[config.mk]
export PLATFORM = asap7
export DESIGN_NAME = alsu_cmp_scheduler
export DESIGN_NICKNAME = d
export VERILOG_FILES = /design/src/rtl/alsu_cmp_scheduler_pkg.sv /design/src/rtl/alsu_cmp_scheduler_rr_arb2.sv /design/src/rtl/alsu_cmp_scheduler.sv
export SDC_FILE = /design/constraint.sdc
export NUM_CORES = 1
export LEC_CHECK = 0
export BUFFER_PORTS_ARGS = -buffer_cell BUFx2_ASAP7_75t_R
export CORE_AREA = 1 1 10.1 10.3
export CORNER = BC
export DETAILED_ROUTE_END_ITERATION = 8
export DIE_AREA = 0 0 11.1 11.3
export GPL_TIMING_DRIVEN = 0
export PLACE_DENSITY = 0.66
export RECOVER_POWER = 50
export SYNTH_ARGS = -nofsm -noshare
export SYNTH_HDL_FRONTEND = slang
export SYNTH_HIERARCHICAL = 1
export SYNTH_MINIMUM_KEEP_SIZE = 0
export SYNTH_SLANG_ARGS = --single-unit
export TNS_END_PERCENT = 30
[constraint.sdc]
# times in ps, capacitances in fF
create_clock -name clk -period 220 [get_ports clk]
set_input_delay 33 -clock clk [delete_from_list [all_inputs] [get_ports clk]]
set_output_delay 33 -clock clk [all_outputs]
set_load 2 [all_outputs]
[src/rtl/alsu_cmp_scheduler_pkg.sv]
// Shared opcode and FSM state definitions for the ALSU compare/bypass scheduler.
package alsu_cmp_scheduler_pkg;

  localparam logic [1:0] OP_PASS_A = 2'b00;
  localparam logic [1:0] OP_PASS_B = 2'b01;
  localparam logic [1:0] OP_EQ     = 2'b10;
  localparam logic [1:0] OP_SLT    = 2'b11;

  typedef enum logic [1:0] {
    ST_IDLE = 2'b00,
    ST_EXEC = 2'b01,
    ST_RESP = 2'b10
  } state_t;

endpackage

[src/rtl/alsu_cmp_scheduler_rr_arb2.sv]
// Two-input round-robin arbiter: the pointed-to requester wins, otherwise the other one.
module rr_arb2 (
  input  logic [1:0] req,
  input  logic       ptr,
  output logic [1:0] gnt
);

  always_comb begin
    gnt = 2'b00;
    if (req[ptr]) begin
      gnt[ptr] = 1'b1;
    end else if (req[~ptr]) begin
      gnt[~ptr] = 1'b1;
    end
  end

endmodule

[src/rtl/alsu_cmp_scheduler.sv]
// Shares one bypass/equality/SLT datapath between two requesters with round-robin grant.
//   state   | meaning
//   ST_IDLE | waiting for a request; req_ready offered combinationally
//   ST_EXEC | compute on latched operands, register result
//   ST_RESP | hold rsp_valid/rsp_data/rsp_id until rsp_ready
module alsu_cmp_scheduler
  import alsu_cmp_scheduler_pkg::*;
#(
  parameter int WIDTH = 4,
  parameter int CNT_W = 8
) (
  input  logic             clk,
  input  logic             rst,
  input  logic [1:0]       req_valid,
  output logic [1:0]       req_ready,
  input  logic [WIDTH-1:0] req0_a,
  input  logic [WIDTH-1:0] req0_b,
  input  logic [1:0]       req0_op,
  input  logic [WIDTH-1:0] req1_a,
  input  logic [WIDTH-1:0] req1_b,
  input  logic [1:0]       req1_op,
  output logic             rsp_valid,
  input  logic             rsp_ready,
  output logic [WIDTH-1:0] rsp_data,
  output logic             rsp_id,
  output logic [CNT_W-1:0] gnt_cnt0,
  output logic [CNT_W-1:0] gnt_cnt1,
  output logic             busy
);

  state_t           state_q, state_d;
  logic             rr_ptr;
  logic [1:0]       gnt;
  logic             load;
  logic [WIDTH-1:0] a_q, b_q;
  logic [1:0]       op_q;
  logic             id_q;
  logic [WIDTH-1:0] result;

  rr_arb2 u_arb (
    .req (req_valid),
    .ptr (rr_ptr),
    .gnt (gnt)
  );

  always_ff @(posedge clk or posedge rst) begin
    if (rst) begin
      state_q <= ST_IDLE;
    end else begin
      state_q <= state_d;
    end
  end

  always_comb begin
    state_d   = state_q;
    load      = 1'b0;
    req_ready = 2'b00;
    rsp_valid = 1'b0;
    busy      = 1'b1;
    case (state_q)
      ST_IDLE: begin
        busy      = 1'b0;
        req_ready = gnt;
        if (gnt != 2'b00) begin
          load    = 1'b1;
          state_d = ST_EXEC;
        end
      end
      ST_EXEC: state_d = ST_RESP;
      ST_RESP: begin
        rsp_valid = 1'b1;
        if (rsp_ready) state_d = ST_IDLE;
      end
      default: state_d = ST_IDLE;
    endcase
  end

  always_comb begin
    result = '0;
    case (op_q)
      OP_PASS_A: result    = a_q;
      OP_PASS_B: result    = b_q;
      OP_EQ:     result[0] = (a_q == b_q);
      default:   result[0] = (a_q < b_q);
    endcase
  end

  // Operands are captured only on grant so later requester changes cannot leak in.
  always_ff @(posedge clk or posedge rst) begin
    if (rst) begin
      rr_ptr   <= 1'b0;
      a_q      <= '0;
      b_q      <= '0;
      op_q     <= '0;
      id_q     <= 1'b0;
      rsp_data <= '0;
      rsp_id   <= 1'b0;
      gnt_cnt0 <= '0;
      gnt_cnt1 <= '0;
    end else begin
      if (load) begin
        a_q    <= gnt[1] ? req1_a  : req0_a;
        b_q    <= gnt[1] ? req1_b  : req0_b;
        op_q   <= gnt[1] ? req1_op : req0_op;
        id_q   <= gnt[1];
        rr_ptr <= ~gnt[1];
        if (gnt[0] && (gnt_cnt0 != {CNT_W{1'b1}})) gnt_cnt0 <= gnt_cnt0 + 1'b1;
        if (gnt[1] && (gnt_cnt1 != {CNT_W{1'b1}})) gnt_cnt1 <= gnt_cnt1 + 1'b1;
      end
      if (state_q == ST_EXEC) begin
        rsp_data <= result;
        rsp_id   <= id_q;
      end
    end
  end

endmodule

==> results by group <==
Clock tree
  – Post-CTS Hold Buffers: 0
  – Clk slew on worst S/H paths: 24 ps
  – Number of buffers created by CTS: 5
  – Post_cts resized: 0
  – Clock latency on the worst-skew pair: 38 ps
  – CTS H-tree lvls: 2
  – Clock sink count: 35
  – Clock buffer depth: 2
  – TritonCTS clock tree: done
  – Root Buffer: BUFx2

Placement
  – Port bufs: 49
  – Placer Congestion: 0.533
  – Place WS: 29.5 ps
  – DP HPWL: 412 um

Layout
  – Post-route core utilization: 43.0%
  – Share of cells above drive strength 1: 37.0%
  – Register area: 13.3 um^2
  – Final nets: 300
  – Multi-input gate area: 12.8 um^2
  – N_diodes: 0
  – Fillers: 439
  – Area Growth Syn to Fin: 27.8%

Floorplanning
  – Core box area: 83.3 um^2
  – Initial Utilization: 33.7%
  – Num rows: 34
  – I/O pin count: 50
  – Die height: 11.3 um
  – Die area: 125 um^2
  – Die Wd: 11.1 um

Pwr
  – Max IR drop VDD: 6.21 mV
  – Leak: 0.0172 uW
  – Pwr Density: 35700 nW/um^2

Logic synthesis
  – Ys async rst share: 100%
  – Most numerous cell in the Yosys netlist: DFFASRHQNx1
  – Synth top area share: 47.3%
  – Cell taking the most area after synthesis: DFFASRHQNx1
  – Yosys warns: 33
  – Synth Register Bits: 35
  – Dominant cells by area after synthesis: DFFASRHQNx1, INVx1, AO221x1, XNOR2x2, AND2x2
  – Post-Syn Area per Cell: 0.152 um^2
  – Netlist Area Pre-Place: 28.0 um^2
  – Sequential cell area fraction in the yosys report: 47.3%
  – Cells after Synth: 185
  – Synth top cells by count: DFFASRHQNx1, INVx1, AND2x2, AO21x1
  – Synth unique cells: 37
  – Ys flop type: DFFASRHQNx1

Setup path
  – Critical Path AT: 177 ps
  – CP Class: flip-flop to primary output
  – Kind of end point of the critical path: primary output
  – Startpoint types: flip-flop
  – Crit path max fanout: 14
  – WP data required: 187 ps

Global route
  – Largest net degree at the start of global routing: 36
  – Grt ovf: 0
  – First-pass GRT wire length: 856 um
  – GRT Overall Usage: 5.35%
  – Vias in the first global route: 1942

Timing
  – Peak Freq: 4750 MHz
  – Tcrit/Tclk final: 95.7%
  – Setup slack after layout: 9.54 ps
  – Setup Skew: 3.04 ps
  – Setup TNS: 0 ps
  – Final setup viols: 0
  – Slew margin rel.: 33.5%
  – Slew Viols, Final: 0
  – RSZ-0062 raised after global routing: no
  – Final Hold Vio Count: 0
  – Min Tclk post-route: 210 ps
  – Worst slew pin tran: 213 ps

Route
  – DRT M2 WL: 179 um
  – Initial drt markers: 32
  – First drt pass iteration count: 4
  – Final wirelength: 529 um
  – Routed length per instance: 1.54 um
  – Via/cell ratio: 5.76
  – Drt drc: 0
  – Vias: 1980
  – M4 wire length: 49 um
  – DRT antenna net count: 0
  – WL M3: 269 um

Flow run
  – Max-Cap Viols: 0

Status
  – Outcome: complete, no violations

Hold path
  – Hold/Removal Path Class: input port to flip-flop
worst paths after layout:
path                             startpoint           end  slack [ps]  depth (start not counted)
worst max register to register       rr_ptr   gnt_cnt1[6]          29                          7
min in group asynchronous               rst   gnt_cnt1[2]          48                          2
worst min register to register  rsp_data[2]   rsp_data[2]          39                          1
max in group asynchronous               rst   rsp_data[0]         141                          2
worst max-delay path                 rr_ptr  req_ready[1]          10                          5
worst min-delay path             req0_op[0]       op_q[0]           7                          2
layout by cell type, fill, tap and decap left out, types with 7 or more instances in the layout:
cell type    instances
BUFx2               57
NOR2x1               8
AO221x1              9
AO21x1              12
XNOR2x2              7
INVx1               33
AND2x2              12
NAND2x1              9
OA21x2               7
TIEHIx1             35
DFFASRHQNx1         35
OR3x1                8
cell type report:
type,instances,area share (%)
plain buffers,2,0.610
clock buffers,8,2.20
inverters,36,4.56
multi-input cells,110,35.6
flip-flops and latches,35,37.0
well taps,68,5.53
tie cells,35,4.27
repair buffers,50,10.2
critical path, cell delays in order (launching register included):
cell	delay (ps)
DFFASRHQNx1	42
INVx1	12
OA21x2	25
NAND3x2	19
INVx3	18
BUFx2	21
metrics by stage:
| step | power, uW | area [um^2] | hold WS, ps | std cells |
|---|---|---|---|---|
| 6_report | 1280 | 35.8 | 6.73 | 344 |
| 5_1_grt | 1330 | 35.8 | 4.19 | 344 |
| 4_1_cts | 1290 | 35.9 | 6.28 | 344 |
| 3_5_place_dp | 1140 | 35.1 | 39.3 | 336 |
| 3_3_place_gp | 1130 | 35.1 | 38.6 | 336 |
| 2_1_floorplan | 1010 | 29.5 | 37.3 | 219 |
state kept, by name, indices dropped and copies added (netlist names):
signal and cells:
a_q 4, op_q 2, gnt_cnt1 8, rsp_data 4, rsp_id 1, state_q 2, b_q 4, rr_ptr 1
gnt_cnt0 8, id_q 1
power by group:
part           switching [uW]  total [uW]  internal [uW]
registers                 113         489            376
clock network            78.3         155           77.0
logic                     304         636            333
total                     495        1280            786
what timing repair did:
| action | CTS | global route |
|---|---|---|
| endpoints found under the setup margin | 1 | 0 |
| setup buffers | 1 | 0 |
| hold endpoints to repair | 0 | 0 |
layer usage:
layer	track usage (%)	part of all wire, %
M2	9.77	34
M3	11.7	51
M4	2.65	9.3
M5	1.95	5.9
M6	0	0
M7	0	0
cells by family after synthesis:
family                 count (synthesis)  synth area share [%]
AO/OA/AOI/OAI                         41                  18.2
flip-flops                            35                  47.3
AND/OR/NAND/NOR                       59                  21.5
XOR/XNOR                              10                  5.88
other                                  1                 0.156
buffers and inverters                 39                  6.97
(Power assumes the default switching activity.)
